==> config.mk <==
export PLATFORM = asap7
export DESIGN_NAME = ibex_data_bridge_flat
export DESIGN_NICKNAME = d
export VERILOG_FILES = /design/src/rtl/ibex_data_bridge_if.sv /design/src/rtl/ibex_data_bridge.sv /design/src/flat_wrapper.sv
export SDC_FILE = /design/constraint.sdc
export NUM_CORES = 1
export LEC_CHECK = 0
export BUFFER_PORTS_ARGS = -buffer_cell BUFx4_ASAP7_75t_R
export CAP_MARGIN = 20
export CORE_UTILIZATION = 44
export CORNER = TC
export DETAILED_ROUTE_END_ITERATION = 8
export PLACE_DENSITY = 0.89
export SYNTH_ARGS = -nofsm -noshare
export SYNTH_HDL_FRONTEND = slang
export SYNTH_SLANG_ARGS = --single-unit
==> constraint.sdc <==
# times in ps, capacitances in fF
create_clock -name clk_i -period 320 [get_ports clk_i]
set_input_delay 32 -clock clk_i [delete_from_list [all_inputs] [get_ports clk_i]]
set_output_delay 32 -clock clk_i [all_outputs]
set_load 10 [all_outputs]
==> src/rtl/ibex_data_bridge_if.sv <==
// Bundle of the Ibex data port, the A request channel and the D response channel.
// Signal names keep the bridge's point of view: _i means an input to the bridge
// and _o an output of the bridge.
// Modports:
//   slave  - the bridge itself.
//   master - the environment, which drives the core side and the bus side.
// Parameters: ADDR_W (address width), DATA_W (data width; mask width DATA_W/8).
interface ibex_data_bridge_if #(
  parameter int unsigned ADDR_W = 32,
  parameter int unsigned DATA_W = 32
);
  localparam int unsigned BE_W = DATA_W / 8;

  // Core data port
  logic              data_req_i;
  logic              data_gnt_o;
  logic              data_we_i;
  logic [BE_W-1:0]   data_be_i;
  logic [ADDR_W-1:0] data_addr_i;
  logic [DATA_W-1:0] data_wdata_i;
  logic              data_rvalid_o;
  logic [DATA_W-1:0] data_rdata_o;
  logic              data_err_o;

  // Request channel A
  logic              a_valid_o;
  logic              a_ready_i;
  logic              a_write_o;
  logic [BE_W-1:0]   a_mask_o;
  logic [ADDR_W-1:0] a_addr_o;
  logic [DATA_W-1:0] a_data_o;

  // Response channel D
  logic              d_valid_i;
  logic [DATA_W-1:0] d_data_i;
  logic              d_error_i;
  logic              d_ready_o;

  logic              protocol_err_o;

  modport slave (
    input  data_req_i, data_we_i, data_be_i, data_addr_i, data_wdata_i,
    output data_gnt_o, data_rvalid_o, data_rdata_o, data_err_o,
    output a_valid_o, a_write_o, a_mask_o, a_addr_o, a_data_o,
    input  a_ready_i,
    input  d_valid_i, d_data_i, d_error_i,
    output d_ready_o, protocol_err_o
  );

  modport master (
    output data_req_i, data_we_i, data_be_i, data_addr_i, data_wdata_i,
    input  data_gnt_o, data_rvalid_o, data_rdata_o, data_err_o,
    input  a_valid_o, a_write_o, a_mask_o, a_addr_o, a_data_o,
    output a_ready_i,
    output d_valid_i, d_data_i, d_error_i,
    input  d_ready_o, protocol_err_o
  );
endinterface

==> src/rtl/ibex_data_bridge.sv <==
// ibex_data_bridge: converts the Ibex data port protocol (req/gnt/rvalid) into a
// valid/ready request channel (A) and a valid-only response channel (D).
// A credit counter bounds the number of granted-but-unanswered transactions.
// Every response is registered, so the core sees it one cycle after d_valid_i.
// A response that arrives with nothing outstanding is dropped, and it sets the
// sticky protocol_err_o flag.
// Ports:
//   clk_i, rst_ni - clock and asynchronous active-low reset.
//   bus           - ibex_data_bridge_if.slave: core port, A channel and D channel.
// Parameters: MAX_OUTSTANDING (1..7), ADDR_W, DATA_W.
// Optional macro IBEX_DATA_BRIDGE_REQ_REG_EN inserts a one-entry request
// register on the A channel. This removes the combinational core-to-bus path
// and adds one cycle of request latency.
module ibex_data_bridge #(
  parameter int unsigned MAX_OUTSTANDING = 2,
  parameter int unsigned ADDR_W          = 32,
  parameter int unsigned DATA_W          = 32
) (
  input  logic                clk_i,
  input  logic                rst_ni,
  ibex_data_bridge_if.slave   bus
);
  localparam int unsigned BE_W  = DATA_W / 8;
  localparam int unsigned CNT_W = $clog2(MAX_OUTSTANDING + 1);
  localparam logic [CNT_W-1:0] CNT_MAX = CNT_W'(MAX_OUTSTANDING);

  logic [CNT_W-1:0]  cnt_q, cnt_d;
  logic              credit_ok;
  logic              rsp_acc;
  logic              cnt_inc;

  logic              rvalid_q, rvalid_d;
  logic [DATA_W-1:0] rdata_q, rdata_d;
  logic              err_q, err_d;
  logic              perr_q, perr_d;

  assign credit_ok = (cnt_q < CNT_MAX);
  // A response counts only while something is outstanding.
  assign rsp_acc   = bus.d_valid_i & (cnt_q != '0);

`ifdef IBEX_DATA_BRIDGE_REQ_REG_EN
  logic              slot_vld_q, slot_vld_d;
  logic              slot_we_q, slot_we_d;
  logic [BE_W-1:0]   slot_be_q, slot_be_d;
  logic [ADDR_W-1:0] slot_addr_q, slot_addr_d;
  logic [DATA_W-1:0] slot_wdata_q, slot_wdata_d;
  logic              gnt;

  // The slot accepts a new request when it is empty or is draining this cycle.
  assign gnt = bus.data_req_i & (~slot_vld_q | bus.a_ready_i) & credit_ok;

  // Request slot: load on gnt, and clear the payload once it drains.
  always_comb begin
    slot_vld_d   = slot_vld_q;
    slot_we_d    = slot_we_q;
    slot_be_d    = slot_be_q;
    slot_addr_d  = slot_addr_q;
    slot_wdata_d = slot_wdata_q;
    if (gnt) begin
      slot_vld_d   = 1'b1;
      slot_we_d    = bus.data_we_i;
      slot_be_d    = bus.data_be_i;
      slot_addr_d  = bus.data_addr_i;
      slot_wdata_d = bus.data_wdata_i;
    end else if (slot_vld_q && bus.a_ready_i) begin
      slot_vld_d   = 1'b0;
      slot_we_d    = 1'b0;
      slot_be_d    = '0;
      slot_addr_d  = '0;
      slot_wdata_d = '0;
    end
  end

  always_ff @(posedge clk_i or negedge rst_ni) begin
    if (!rst_ni) begin
      slot_vld_q   <= 1'b0;
      slot_we_q    <= 1'b0;
      slot_be_q    <= '0;
      slot_addr_q  <= '0;
      slot_wdata_q <= '0;
    end else begin
      slot_vld_q   <= slot_vld_d;
      slot_we_q    <= slot_we_d;
      slot_be_q    <= slot_be_d;
      slot_addr_q  <= slot_addr_d;
      slot_wdata_q <= slot_wdata_d;
    end
  end

  // Credit is taken when the core is granted, not when the bus accepts.
  assign cnt_inc        = gnt;
  assign bus.data_gnt_o = gnt;
  assign bus.a_valid_o  = slot_vld_q;
  assign bus.a_write_o  = slot_we_q;
  assign bus.a_mask_o   = slot_be_q;
  assign bus.a_addr_o   = slot_addr_q;
  assign bus.a_data_o   = slot_wdata_q;
`else
  logic              a_valid;
  logic [ADDR_W-1:0] addr_pass;

  // Pass-through path. The payload is zeroed while a_valid_o is low.
  assign a_valid        = bus.data_req_i & credit_ok;
  assign addr_pass      = a_valid ? bus.data_addr_i : '0;
  assign cnt_inc        = a_valid & bus.a_ready_i;
  assign bus.data_gnt_o = cnt_inc;
  assign bus.a_valid_o  = a_valid;
  assign bus.a_write_o  = a_valid & bus.data_we_i;
  assign bus.a_mask_o   = a_valid ? bus.data_be_i    : '0;
  assign bus.a_addr_o   = addr_pass;
  assign bus.a_data_o   = a_valid ? bus.data_wdata_i : '0;
`endif

  // Credit counter: a simultaneous issue and response leaves it unchanged.
  always_comb begin
    cnt_d = cnt_q;
    unique case ({cnt_inc, rsp_acc})
      2'b10:   cnt_d = cnt_q + CNT_W'(1);
      2'b01:   cnt_d = cnt_q - CNT_W'(1);
      default: cnt_d = cnt_q;
    endcase
  end

  // Response register, plus the sticky flag for unexpected responses.
  always_comb begin
    rvalid_d = rsp_acc;
    rdata_d  = rdata_q;
    err_d    = err_q;
    perr_d   = perr_q | (bus.d_valid_i & (cnt_q == '0));
    if (rsp_acc) begin
      rdata_d = bus.d_data_i;
      err_d   = bus.d_error_i;
    end
  end

  always_ff @(posedge clk_i or negedge rst_ni) begin
    if (!rst_ni) begin
      cnt_q    <= '0;
      rvalid_q <= 1'b0;
      rdata_q  <= '0;
      err_q    <= 1'b0;
      perr_q   <= 1'b0;
    end else begin
      cnt_q    <= cnt_d;
      rvalid_q <= rvalid_d;
      rdata_q  <= rdata_d;
      err_q    <= err_d;
      perr_q   <= perr_d;
    end
  end

  assign bus.data_rvalid_o  = rvalid_q;
  assign bus.data_rdata_o   = rdata_q;
  assign bus.data_err_o     = err_q;
  assign bus.d_ready_o      = 1'b1;
  assign bus.protocol_err_o = perr_q;
endmodule

==> src/flat_wrapper.sv <==
// flat-port wrapper written by rule: the top's interface ports become plain ports
module ibex_data_bridge_flat 
#(
  parameter int unsigned MAX_OUTSTANDING = 2,
  parameter int unsigned ADDR_W          = 32,
  parameter int unsigned DATA_W          = 32
)
  (clk_i, rst_ni, bus_data_req_i, bus_data_we_i, bus_data_be_i, bus_data_addr_i, bus_data_wdata_i, bus_data_gnt_o, bus_data_rvalid_o, bus_data_rdata_o, bus_data_err_o, bus_a_valid_o, bus_a_write_o, bus_a_mask_o, bus_a_addr_o, bus_a_data_o, bus_a_ready_i, bus_d_valid_i, bus_d_data_i, bus_d_error_i, bus_d_ready_o, bus_protocol_err_o);
  ibex_data_bridge_if #(.ADDR_W(ADDR_W), .DATA_W(DATA_W)) bus_i ();
  input  logic clk_i;
  input  logic rst_ni;
  input wire logic [$bits(bus_i.data_req_i)-1:0] bus_data_req_i;
  input wire logic [$bits(bus_i.data_we_i)-1:0] bus_data_we_i;
  input wire logic [$bits(bus_i.data_be_i)-1:0] bus_data_be_i;
  input wire logic [$bits(bus_i.data_addr_i)-1:0] bus_data_addr_i;
  input wire logic [$bits(bus_i.data_wdata_i)-1:0] bus_data_wdata_i;
  output wire logic [$bits(bus_i.data_gnt_o)-1:0] bus_data_gnt_o;
  output wire logic [$bits(bus_i.data_rvalid_o)-1:0] bus_data_rvalid_o;
  output wire logic [$bits(bus_i.data_rdata_o)-1:0] bus_data_rdata_o;
  output wire logic [$bits(bus_i.data_err_o)-1:0] bus_data_err_o;
  output wire logic [$bits(bus_i.a_valid_o)-1:0] bus_a_valid_o;
  output wire logic [$bits(bus_i.a_write_o)-1:0] bus_a_write_o;
  output wire logic [$bits(bus_i.a_mask_o)-1:0] bus_a_mask_o;
  output wire logic [$bits(bus_i.a_addr_o)-1:0] bus_a_addr_o;
  output wire logic [$bits(bus_i.a_data_o)-1:0] bus_a_data_o;
  input wire logic [$bits(bus_i.a_ready_i)-1:0] bus_a_ready_i;
  input wire logic [$bits(bus_i.d_valid_i)-1:0] bus_d_valid_i;
  input wire logic [$bits(bus_i.d_data_i)-1:0] bus_d_data_i;
  input wire logic [$bits(bus_i.d_error_i)-1:0] bus_d_error_i;
  output wire logic [$bits(bus_i.d_ready_o)-1:0] bus_d_ready_o;
  output wire logic [$bits(bus_i.protocol_err_o)-1:0] bus_protocol_err_o;
  assign bus_i.data_req_i = bus_data_req_i;
  assign bus_i.data_we_i = bus_data_we_i;
  assign bus_i.data_be_i = bus_data_be_i;
  assign bus_i.data_addr_i = bus_data_addr_i;
  assign bus_i.data_wdata_i = bus_data_wdata_i;
  assign bus_data_gnt_o = bus_i.data_gnt_o;
  assign bus_data_rvalid_o = bus_i.data_rvalid_o;
  assign bus_data_rdata_o = bus_i.data_rdata_o;
  assign bus_data_err_o = bus_i.data_err_o;
  assign bus_a_valid_o = bus_i.a_valid_o;
  assign bus_a_write_o = bus_i.a_write_o;
  assign bus_a_mask_o = bus_i.a_mask_o;
  assign bus_a_addr_o = bus_i.a_addr_o;
  assign bus_a_data_o = bus_i.a_data_o;
  assign bus_i.a_ready_i = bus_a_ready_i;
  assign bus_i.d_valid_i = bus_d_valid_i;
  assign bus_i.d_data_i = bus_d_data_i;
  assign bus_i.d_error_i = bus_d_error_i;
  assign bus_d_ready_o = bus_i.d_ready_o;
  assign bus_protocol_err_o = bus_i.protocol_err_o;
  ibex_data_bridge #(.MAX_OUTSTANDING(MAX_OUTSTANDING), .ADDR_W(ADDR_W), .DATA_W(DATA_W)) u_core (.clk_i(clk_i), .rst_ni(rst_ni), .bus(bus_i));
endmodule
=== After elaboration in Yosys (flattened, before gate mapping) ===
Index checks and enable logic that the tools add are counted.

* Output and inout port bits: 107
* Bits in registers: 37
* Logic and storage cells: 23

* Add/subtract/negate cells: 2
* Eq/ne operators: 2
* Reductions and logical operators: 3
* Mux-type cells: 4
* Bitwise operators: 6
* Magnitude comparators: 1

{| class="wikitable"
|+ Operators with widths
! kind !! count
|-
| 2-to-1 mux 32 bit || 2
|-
| AND 1 bit || 5
|-
| 2-to-1 mux 4 bit || 1
|-
| one-hot mux 2 bit (2 select lines) || 1
|-
| nonzero test 2 bit || 2
|-
| adder 2 x 1 -> 2 bit, second input constant || 1
|-
| == test 2 x 1 -> 1 bit, second input constant || 1
|-
| == test 2 bit, second input constant || 1
|-
| zero test 2 bit || 1
|-
| < comparator 2 bit, second input constant || 1
|-
| subtractor 2 x 1 -> 2 bit, second input constant || 1
|-
| OR 1 bit || 1
|}

=== Longest topological paths before layout ===
Gate-level depths: netlist (run 1).

* Depth after elaboration: 5
* Mapped depth: 4
* Mapped depth without buffers: 3

=== Worst setup path after synthesis (run 1) ===
Ideal clock, no wire load.

* Path type: register to output
* Start point: register u_core.cnt_q[1]
* End point: output bus_a_addr_o[0]
* Path buffers: 2
* Setup slack: 96.3 ps
* Cell stages (with the launch flop): 4
* Arrival: 191.7 ps
* Path through: DFFASRHQNx1 -> BUFx3 -> BUFx3 -> AND3x1

* Cells in the longest elaborated chain, start to end: 3

{| class="wikitable"
|+ Ends and longest elaborated chain
! item !! RTL line !! text
|-
| start, declared || ibex_data_bridge.sv:27 || <nowiki>logic [CNT_W-1:0] cnt_q, cnt_d;</nowiki>
|-
| start signal, assigned || ibex_data_bridge.sv:144 || <nowiki>cnt_q <= cnt_d;</nowiki>
|-
| < comparator 2 bit || ibex_data_bridge.sv:37 || <nowiki>assign credit_ok = (cnt_q < CNT_MAX);</nowiki>
|-
| AND 1 bit || ibex_data_bridge.sv:103 || <nowiki>assign a_valid = bus.data_req_i & credit_ok;</nowiki>
|-
| 2-to-1 mux 32 bit || ibex_data_bridge.sv:104 || <nowiki>assign addr_pass = a_valid ? bus.data_addr_i : '0;</nowiki>
|-
| end, declared || flat_wrapper.sv:24 || <nowiki>output wire logic [$bits(bus_i.a_addr_o)-1:0] bus_a_addr_o;</nowiki>
|}

No other way between the ends.

=== Final worst setup path (run 1) ===
* Start point: register u_core.cnt_q[1]
* End point: output bus_a_data_o[15]

* Cells in the longest elaborated chain, start to end: 3

{| class="wikitable"
|+ Ends and longest elaborated chain
! item !! RTL line !! text
|-
| < comparator 2 bit || ibex_data_bridge.sv:37 ||
|-
| AND 1 bit || ibex_data_bridge.sv:103 ||
|-
| 2-to-1 mux 32 bit || ibex_data_bridge.sv:111 || <nowiki>assign bus.a_data_o = a_valid ? bus.data_wdata_i : '0;</nowiki>
|-
| end, declared || flat_wrapper.sv:25 || <nowiki>output wire logic [$bits(bus_i.a_data_o)-1:0] bus_a_data_o;</nowiki>
|}

No other way between the ends.

==> metrics.md, run 1 <==
| Metric | Value |
|---|---|
| Stage delay of the slowest cell on the critical path | 75 ps |
| Setup TNS | 0 ps |
| Detailed-route wire length | 1050 um |
| CP required | 288 ps |
| Count of H-tree levels built during CTS | 2 |
| Least-Margin Pin Slew | 140 ps |
| Slew Limit Headroom | 56.3% |
| Largest voltage drop on the vdd net | 4.67 mV |
| Die Outline Area | 110 um2 |
| Number of cells traversed by the worst register-to-register path | 4 |
| Final antenna-violating net count | 0 |
| Timing-limited maximum frequency | 3.34 GHz |
| Power density relative to cell area | 16,800 nW/um2 |
| Complex-gate fraction of the synthesized area | 21.1% |
| ANT cells | 0 |
| CTS tree | done |
| First DRT Iteration DRCs | 104 |
| Deepest clock path buffer count | 2 |
| Iteration count of the initial detailed-routing pass | 4 |
| Number of max-slew violations in the final report | 0 |
| Reg-to-reg critical path endpoint | u_core.bus.data_rdata_o[14] |
| Worst min-delay path class | in2async |
| Post-route standard cell area excluding fillers | 56.9 um2 |
| Number of sinks on the clock net | 37 |
| Worst reg2reg setup slack | 86 ps |
| Worst Skew | 4.61 ps |
| Wire length per cell after detailed routing | 1.85 um |
| Gr ovfl total | 0 |
| Vias in the first global route | 3,271 |
| Synthesized-area fraction occupied by xor and xnor cells | 0% |
| Core area | 70.5 um2 |
| Crit path from | u_core.cnt_q[1] |
| Leakage dissipation | 49.9 nW |
| Clock transition at the registers of the reported paths | 31 ps |
| Number of input and output port buffers inserted | 212 |
| Simple-gate share of the synthesized area | 21.9% |
| Worst Setup Start Kind | flip-flop |
| Width of the die | 10.5 um |
| Fraction of layout cells with a size suffix above 1 | 55.6% |
| Sequential-to-total area share from yosys stat | 44.1% |
| Area share of fa/ha/maj cells after synthesis | 0% |
| Critical-path maximum fanout | 74 |
| Critical path, cell by cell | BUFx6f, AND3x1, BUFx4 |
| Cell with the largest stage delay on the worst path | DFFASRHQNx1_ASAP7_75t_R |
| Root buf cell | BUFx2_ASAP7_75t_R |
| Initial core utilization | 45.1% |
| Top cells by area, synth | DFFASRHQNx1_ASAP7_75t_R (44%), AND3x1_ASAP7_75t_R (19%), OA21x2_ASAP7_75t_R (11%) |
| Placed Area | 54.7 um2 |
| Hold Fails Final Rpt | 0 |
| Flop and latch count out of synthesis | 37 |
| DP HPWL | 827 um |
| Minimum period implied by the final worst setup slack | 300 ps |
| Pin count of the biggest net entering global routing | 75 |
| Number of cells produced by synthesis | 250 |
| Final estimated routing congestion in global placement | 0.630 |
| Remaining routing DRC violations | 0 |
| Largest area contributor in the synthesized netlist | DFFASRHQNx1_ASAP7_75t_R |
| Worst skew pair latency | 51 ps |
| Library cells used by synthesis | 18 |
| Wire length of the first global-routing pass | 1570 um |
| Via count | 3,355 |
| Warning count from the yosys run | 1 |
| Cell area after technology mapping | 31.8 um2 |
| RSZ-0062 raised after global routing | false |
| Most common cell after layout, fill and taps aside | BUFx4_ASAP7_75t_R |
| Worst setup EP type | output port |
| Row cnt | 31 |
| Data arrival time at the worst-slack endpoint | 268 ps |
| GR Util All Layers | 11.1% |
| Post-Synthesis Mean Instance Area | 0.127 um2 |
| Detail-routed via count per cell | 5.95 |
| CTS Buf Count | 5 |
| Commonest cells after routing, fill and taps aside | BUFx4_ASAP7_75t_R (212), AND3x1_ASAP7_75t_R (70), INVx1_ASAP7_75t_R (38), TIEHIx1_ASAP7_75t_R (38), DFFASRHQNx1_ASAP7_75t_R (37) |
| Endpoints failing setup | 0 |
| Yosys top cell area share | 44.1% |
| Post-route fraction of the period consumed by the critical path | 93.6% |
| Maxcap violations | 0 |
| Outcome | complete, no violations |
| Critical register-to-register path startpoint | u_core.cnt_q[0] |
| Number of nets at the end of the flow | 609 |
| I/O pins | 214 |
| Overall die height | 10.5 um |
| Area growth from synthesis to final layout | 78.8% |
| CP Class | reg2out |
| Combinational family with the most area after synthesis | simple AND/OR/NAND/NOR gates |
how the worst max path moves through the flow:
stage,to,slack [ps],cells past startpoint
final,bus_a_data_o[15],20,3
after detailed placement,bus_a_data_o[11],86,3
after floorplan,bus_a_addr_o[0],96,3
after global placement,bus_a_addr_o[19],88,3
after CTS,bus_a_data_o[11],24,3
after global routing,bus_a_addr_o[0],10,3
flip-flops by register name, indices dropped and copies added, names as in the netlist:
signal,count
u_core.bus.data_rdata_o,32
u_core.cnt_q,2
u_core.bus.protocol_err_o,1
u_core.bus.data_rvalid_o,1
u_core.bus.data_err_o,1
cell usage after synthesis (all sizes together):
master / n
AND3: 70
INV: 38
DFFASRHQN: 37
AO21: 33
OA21: 33
BUF: 27
NAND2: 3
AOI21: 2
AND2: 1
AND4: 1
AO32: 1
OAI21: 1
OR2: 1
OR3: 1
TIEHI: 1
cells by family after synthesis:
family | after synthesis
other | 1
buffers and inverters | 65
DFF | 37
AOI/OAI and AO/OA | 70
and+or+nand+nor | 77
routing by layer:
metal  track usage (%)  vias up  wire (um)
M1                   -     1293          -
M2                20.8     1615        299
M3                19.1      330        455
M4                9.44      111        194
M5                6.27        2         93
M6               0.293        4          2
M7                   0        -          0
critical path: cells and delay by family, from the launching register on:
| family | cells | cell delay (ps) |
|---|---|---|
| simple gates | 1 | 41 |
| flops | 1 | 75 |
| buf+inv | 2 | 88 |
power breakdown:
| part | internal (mW) | total (mW) | leakage, nW | switching (mW) |
|---|---|---|---|---|
| logic | 0.249 | 0.656 | 42.2 | 0.407 |
| registers | 0.210 | 0.227 | 6.93 | 0.0170 |
| clock network | 0.0303 | 0.0733 | 0.725 | 0.0430 |
area by class of cell:
class                   count  area [um2]
well taps                  62        1.81
clock inverters             1      0.0729
multi-input cells         147        13.7
tie cells                  38        1.66
clock buffers               6       0.569
repair buffers            235        23.4
inverters                  38        1.66
flip-flops and latches     37        14.0
fillers                   332        13.6
stage by stage:
stage	cells	worst slack [ps]	util [%]	total power, mW	hold WS (ps)
after global placement	536	87.9	77.6	0.880	52.5
after global routing	564	9.79	80.7	0.982	0.601
after CTS	544	24.2	78.6	0.955	2.44
final	564	20.3	80.7	0.957	2.46
after floorplan	287	96.3	-	0.710	10.8
after detailed placement	536	85.6	77.6	0.884	52.7
repair_timing:
action	in CTS	in global routing
setup buffers	0	0
gates resized for setup	0	0
hold buffers	1	20
hold endpoints to repair	37	20
Power figures use the tool's default switching activity.
==> inputs of run 2 (changes only) <==
- CORE_ASPECT_RATIO: unset -> 1.2
- SKIP_LAST_GASP: unset -> 1
- clock period: 320 -> 370 ps (I/O delays scaled with it)
==> metrics.md, run 2 (synthesis gave the netlist of run 1 again) <==
| Metric | Value |
|---|---|
| Minimum period implied by the final worst setup slack | 321 ps |
| Post-route standard cell area excluding fillers | 55.9 um2 (-1.8%) |
| Critical path, cell by cell | BUFx6f, AND3x1, BUFx4 |
| Critical-path maximum fanout | 29 (-61%) |
| Overall die height | 11.3 um (+7.7%) |
| Post-route fraction of the period consumed by the critical path | 86.7% |
| Number of cells traversed by the worst register-to-register path | 4 (unchanged) |
| CTS tree | done |
| Number of input and output port buffers inserted | 212 (unchanged) |
| Wire length per cell after detailed routing | 1.89 um (+1.7%) |
| Die Outline Area | 110 um2 (+0.12%) |
| Least-Margin Pin Slew | 139 ps (-0.695 ps) |
| Critical register-to-register path startpoint | u_core.cnt_q[1] |
| Core utilization of the finished layout | 78.8% (-1.9 points) |
| CTS Buf Count | 5 (unchanged) |
| Stage delay of the slowest cell on the critical path | 112 ps (+38 ps) |
| Number of max-slew violations in the final report | 0 (unchanged) |
| ANT cells | 0 (unchanged) |
| Worst reg2reg setup slack | 94 ps (+8 ps) |
| Number of sinks on the clock net | 37 (unchanged) |
| Core area | 70.9 um2 (+0.54%) |
| Slew Limit Headroom | 56.5% (+0.22 points) |
| Remaining routing DRC violations | 0 (unchanged) |
| Most common cell after layout, fill and taps aside | BUFx4_ASAP7_75t_R |
| Reg-to-reg critical path endpoint | u_core.bus.data_rdata_o[25] |
| Row cnt | 34 (+9.7%) |
| Fraction of layout cells with a size suffix above 1 | 53.9% (-1.7 points) |
| Data arrival time at the worst-slack endpoint | 284 ps (+16 ps) |
| Detailed-route wire length | 1040 um (-0.48%) |
| Worst setup EP type | output port |
| Width of the die | 9.76 um (-7.1%) |
| Final estimated routing congestion in global placement | 0.593 (-5.9%) |
| Via count | 3,293 (-1.8%) |
| Leakage dissipation | 49.2 nW (-1.5%) |
| Worst Setup Start Kind | flip-flop |
| Final antenna-violating net count | 0 (unchanged) |
| Hold wc startpoint | bus_d_data_i[3] |
| Hold Fails Final Rpt | 0 (unchanged) |
| Detail-routed via count per cell | 5.97 (+0.29%) |
| Worst Skew | 5.55 ps (+0.943 ps) |
| Iteration count of the initial detailed-routing pass | 3 (-1) |
| Clock transition at the registers of the reported paths | 34 ps (+3 ps) |
| Vias in the first global route | 3,282 (+0.34%) |
| Worst min-delay path class | in2reg |
| Root buf cell | BUFx2_ASAP7_75t_R |
| Pin count of the biggest net entering global routing | 75 (unchanged) |
| Initial core utilization | 44.9% (-0.24 points) |
| Gr ovfl total | 0 (unchanged) |
| Largest voltage drop on the vdd net | 3.94 mV (-16%) |
| Worst Hold End | u_core.bus.data_rdata_o[3] |
| Area growth from synthesis to final layout | 75.6% |
| CP required | 333 ps (+45 ps) |
| Wire length of the first global-routing pass | 1590 um (+1.2%) |
| Final hold slack | 7.76 ps (+5.30 ps) |
| Cell with the largest stage delay on the worst path | DFFASRHQNx1_ASAP7_75t_R |
| RSZ-0062 raised after global routing | false |
| Power density relative to cell area | 14,800 nW/um2 (-12%) |
| Commonest cells after routing, fill and taps aside | BUFx4_ASAP7_75t_R (212), AND3x1_ASAP7_75t_R (70), INVx1_ASAP7_75t_R (38), TIEHIx1_ASAP7_75t_R (38), DFFASRHQNx1_ASAP7_75t_R (37) |
| Flip-flop count of the largest register after layout | 32 (unchanged) |
| Post-CTS setup repair buffer count | 0 (unchanged) |
| Placed Area | 55.2 um2 (+0.85%) |
| First DRT Iteration DRCs | 82 (-21%) |
| Timing-limited maximum frequency | 3.12 GHz |
| CP Class | reg2out |
| Count of H-tree levels built during CTS | 2 (unchanged) |
| GR Util All Layers | 11.2% (+0.064 points) |
| I/O pins | 214 (unchanged) |
| Count of cells along the worst hold path | 2 |
| Number of nets at the end of the flow | 591 (-3.0%) |
| Deepest clock path buffer count | 2 (unchanged) |
| DP HPWL | 862 um (+4.3%) |
| Maxcap violations | 0 (unchanged) |
| Outcome | complete, no violations |
| Setup TNS | 0 ps (unchanged) |
| Endpoints failing setup | 0 (unchanged) |
| Worst skew pair latency | 52 ps (about the same) |
[run 2: changes by cell type in the layout (fill, tap and decap cells not counted), sizes merged]
cell / before / now
BUF: 241 / 223
[run 2: critical path: cells and delay by family, from the launching register on]
kind | cells | cell delay (ps)
buffers and inverters | 2 | 83
DFF | 1 | 112
and+or+nand+nor | 1 | 31
[run 2: layout make-up]
type	instances	area, um2
Timing Repair Buffer	217	22.2
Multi-Input combinational cell	147	13.7
Tap cell	68	1.98
Tie cell	38	1.66
Clock inverter	1	0.0875
Clock buffer	6	0.539
Inverter	38	1.66
Fill cell	376	15.0
Sequential cell	37	14.0
[run 2: layer usage]
layer | GRT usage, % | routed length, um | vias to the layer above
M7 | 0 | 0 | -
M6 | 0.514 | 4 | 4
M5 | 5.56 | 87 | 4
M4 | 9.96 | 192 | 107
M3 | 20.5 | 457 | 328
M2 | 19.6 | 299 | 1593
M1 | - | - | 1257
[run 2: power by group]
group / total (mW) / leakage [nW] / internal (mW) / switching, mW
clock: 0.0619 / 0.682 / 0.0242 / 0.0377
sequential: 0.198 / 6.93 / 0.182 / 0.0161
combinational: 0.565 / 41.5 / 0.215 / 0.350
[run 2: stage by stage]
| step | total power, mW | setup slack, ps | cells |
|---|---|---|---|
| floorplan | 0.614 | 141 | 287 |
| global placement | 0.763 | 104 | 544 |
| detailed placement | 0.768 | 99.1 | 544 |
| CTS | 0.828 | 49.5 | 552 |
| global route | 0.846 | 38.5 | 552 |
| finish | 0.825 | 49.1 | 552 |
[run 2: worst max path at each step]
stage | from | end | cells past startpoint | slack, ps
floorplan | u_core.cnt_q[1] | bus_a_addr_o[0] | 3 | 141
global placement | u_core.cnt_q[1] | u_core.bus.data_rdata_o[25] | 4 | 104
detailed placement | u_core.cnt_q[1] | u_core.bus.data_rdata_o[20] | 4 | 99
CTS | u_core.cnt_q[1] | bus_a_data_o[6] | 3 | 50
global route | u_core.cnt_q[1] | bus_a_data_o[10] | 3 | 39
finish | u_core.cnt_q[1] | bus_a_data_o[10] | 3 | 49
[run 2: repair_timing]
| action | 4_1_cts | 5_1_grt |
|---|---|---|
| hold buffers | 1 | 0 |
| setup endpoints to repair | 0 | 0 |
| endpoints found under the hold margin | 37 | 0 |
| resized for setup | 0 | 0 |
==> inputs of run 3 (changes only) <==
- HOLD_SLACK_MARGIN: unset -> 6.0
- RECOVER_POWER: unset -> 100
==> metrics.md, run 3 (synthesis gave the netlist of run 1 again) <==
| Metric | Value |
|---|---|
| Iteration count of the initial detailed-routing pass | 4 (+1) |
| M3 routed wirelength | 478 um (+4.6%) |
| Power density relative to cell area | 14,400 nW/um2 (-2.5%) |
| DP HPWL | 862 um (unchanged) |
| Placed Area | 55.2 um2 (unchanged) |
| Critical path buffers and inverters | 2 (unchanged) |
| Flip-flop count of the largest register after layout | 32 (unchanged) |
| Number of sinks on the clock net | 37 (unchanged) |
| Worst min-delay path class | in2reg |
| Endpoints failing setup | 0 (unchanged) |
| Largest voltage drop on the vdd net | 3.44 mV (-13%) |
| Most frequent cell on the critical path | BUFx2_ASAP7_75t_R |
| Wire length per cell after detailed routing | 1.86 um (-1.6%) |
| Top Family by Delay on Critical Path | flip-flops |
| Minimum period implied by the final worst setup slack | 330 ps (+9.46 ps) |
| Power Total | 0.789 mW (-4.4%) |
| Number of nets at the end of the flow | 620 (+4.9%) |
| CTS resizes | 0 (unchanged) |
| Data arrival time at the worst-slack endpoint | 293 ps (+9 ps) |
| FILL cells | 439 (+17%) |
| Deepest clock path buffer count | 2 (unchanged) |
| Minimum setup slack in the final design | 39.7 ps (-9.46 ps) |
| Worst skew pair latency | 52 ps (about the same) |
| CTS tree | done |
| Critical path, cell by cell | BUFx2, AND3x1, BUFx2 |
| Leakage dissipation | 44.4 nW (-9.7%) |
| CP required | 333 ps (about the same) |
| Via count | 3,480 (+5.7%) |
| Pin count of the biggest net entering global routing | 75 (unchanged) |
| Root buf cell | BUFx2_ASAP7_75t_R |
| Count of H-tree levels built during CTS | 2 (unchanged) |
| Final estimated routing congestion in global placement | 0.593 (unchanged) |
| Initial core utilization | 44.9% (unchanged) |
| Setup TNS | 0 ps (unchanged) |
| Wire length of the first global-routing pass | 1590 um (unchanged) |
| CTS Buf Count | 5 (unchanged) |
| Hold Fails Final Rpt | 0 (unchanged) |
| Number of max-slew violations in the final report | 0 (unchanged) |
| Remaining routing DRC violations | 0 (unchanged) |
| Detailed-route wire length | 1080 um (+3.6%) |
| Least-Margin Pin Slew | 242 ps (+103 ps) |
| Commonest cells after routing, fill and taps aside | BUFx2_ASAP7_75t_R (140), BUFx4_ASAP7_75t_R (108), AND3x1_ASAP7_75t_R (70) |
| Timing-limited maximum frequency | 3.03 GHz (-2.9%) |
| Core utilization of the finished layout | 77.3% (-1.5 points) |
| Worst setup EP type | output port |
| Outcome | complete, no violations |
| Detailed-routing wirelength on M2 | 317 um (+6.0%) |
| DP Worst Slack | 99.1 ps (unchanged) |
| Width of the die | 9.76 um (unchanged) |
| Worst Skew | 5.14 ps (-0.413 ps) |
| Area growth from synthesis to final layout | 72.3% |
| Core area | 70.9 um2 (unchanged) |
| CP Class | reg2out |
| Post-route standard cell area excluding fillers | 54.8 um2 (-1.9%) |
| Number of input and output port buffers inserted | 212 (unchanged) |
| Row cnt | 34 (unchanged) |
| Stage delay of the slowest cell on the critical path | 110 ps (-3 ps) |
| Cell Count Post-Placement | 544 (unchanged) |
| Finished Layout Cells | 581 (+5.3%) |
| Clock transition at the registers of the reported paths | 31 ps (-3 ps) |
| Critical-path maximum fanout | 15 (-48%) |
| Detail-routed via count per cell | 5.99 (+0.40%) |
| Maxcap violations | 0 (unchanged) |
| Slew Limit Headroom | 24.4% (-32 points) |
| ANT cells | 0 (unchanged) |
| Fraction of layout cells with a size suffix above 1 | 56.3% (+2.4 points) |
| Die Outline Area | 110 um2 (unchanged) |
| Final antenna-violating net count | 0 (unchanged) |
| First DRT Iteration DRCs | 95 (+16%) |
| Most common cell after layout, fill and taps aside | BUFx2_ASAP7_75t_R |
| Worst Setup Start Kind | flip-flop |
| Vias in the first global route | 3,282 (unchanged) |
| Final hold slack | 11.5 ps (+3.75 ps) |
| Amount of wire on M4 after detailed routing | 186 um (-3.1%) |
| I/O pins | 214 (unchanged) |
| Post-route fraction of the period consumed by the critical path | 89.3% (+2.6 points) |
| RSZ-0062 raised after global routing | false |
| Cell with the largest stage delay on the worst path | DFFASRHQNx1_ASAP7_75t_R |
| Overall die height | 11.3 um (unchanged) |
| Gr ovfl total | 0 (unchanged) |
| GR Util All Layers | 11.2% (unchanged) |
==> run 3: cell types whose count changed in the layout (fill, tap and decap cells not counted), sizes merged <==
cell / change
BUF: +29
==> run 3: area by class of cell <==
class	instances	area [um2]	share of cell area, %
Tap cell	68	1.98	3.62
Clock inverter	1	0.0875	0.160
Timing Repair Buffer	246	21.2	38.8
Inverter	38	1.66	3.03
Sequential cell	37	14.0	25.6
Tie cell	38	1.66	3.03
Clock buffer	6	0.539	0.984
Multi-Input combinational cell	147	13.6	24.8
==> run 3: worst reg2reg max path: cells and delay by family (launching register included) <==
kind	cells	stage delay, ps
AOI/OAI and AO/OA	1	55
DFF	1	110
and+or+nand+nor	2	130
==> run 3: routing by layer <==
| layer | vias to the layer above | track usage (%) | part of all wire [%] |
|---|---|---|---|
| M1 | 1315 | - | - |
| M2 | 1696 | 19.6 | 29 |
| M3 | 350 | 20.5 | 44 |
| M4 | 111 | 9.96 | 17 |
| M5 | 4 | 5.56 | 8.4 |
| M6 | 4 | 0.514 | 0.37 |
| M7 | - | 0 | 0 |
==> run 3: report_power, final <==
group	total, mW	switching, mW	internal, mW
clock network	0.0622	0.0380	0.0242
logic	0.528	0.351	0.177
registers	0.198	0.0160	0.182
==> run 3: worst paths after layout <==
| check | startpoint | to | slack [ps] | cells past startpoint |
|---|---|---|---|---|
| setup / recovery | u_core.cnt_q[1] | bus_a_data_o[23] | 40 | 3 |
| hold / removal | bus_d_data_i[30] | u_core.bus.data_rdata_o[30] | 12 | 2 |
| setup reg to reg | u_core.cnt_q[1] | u_core.bus.data_rdata_o[4] | 59 | 3 |
| hold reg to reg | u_core.bus.protocol_err_o | u_core.bus.protocol_err_o | 55 | 1 |
| max in group asynchronous | rst_ni | u_core.cnt_q[1] | 309 | 2 |
| min in group asynchronous | rst_ni | u_core.bus.data_rdata_o[25] | 22 | 2 |
==> run 3: what timing repair did <==
item	4_1_cts	5_1_grt
hold buffers	1	29
endpoints found under the hold margin	37	29
setup buffers	0	0
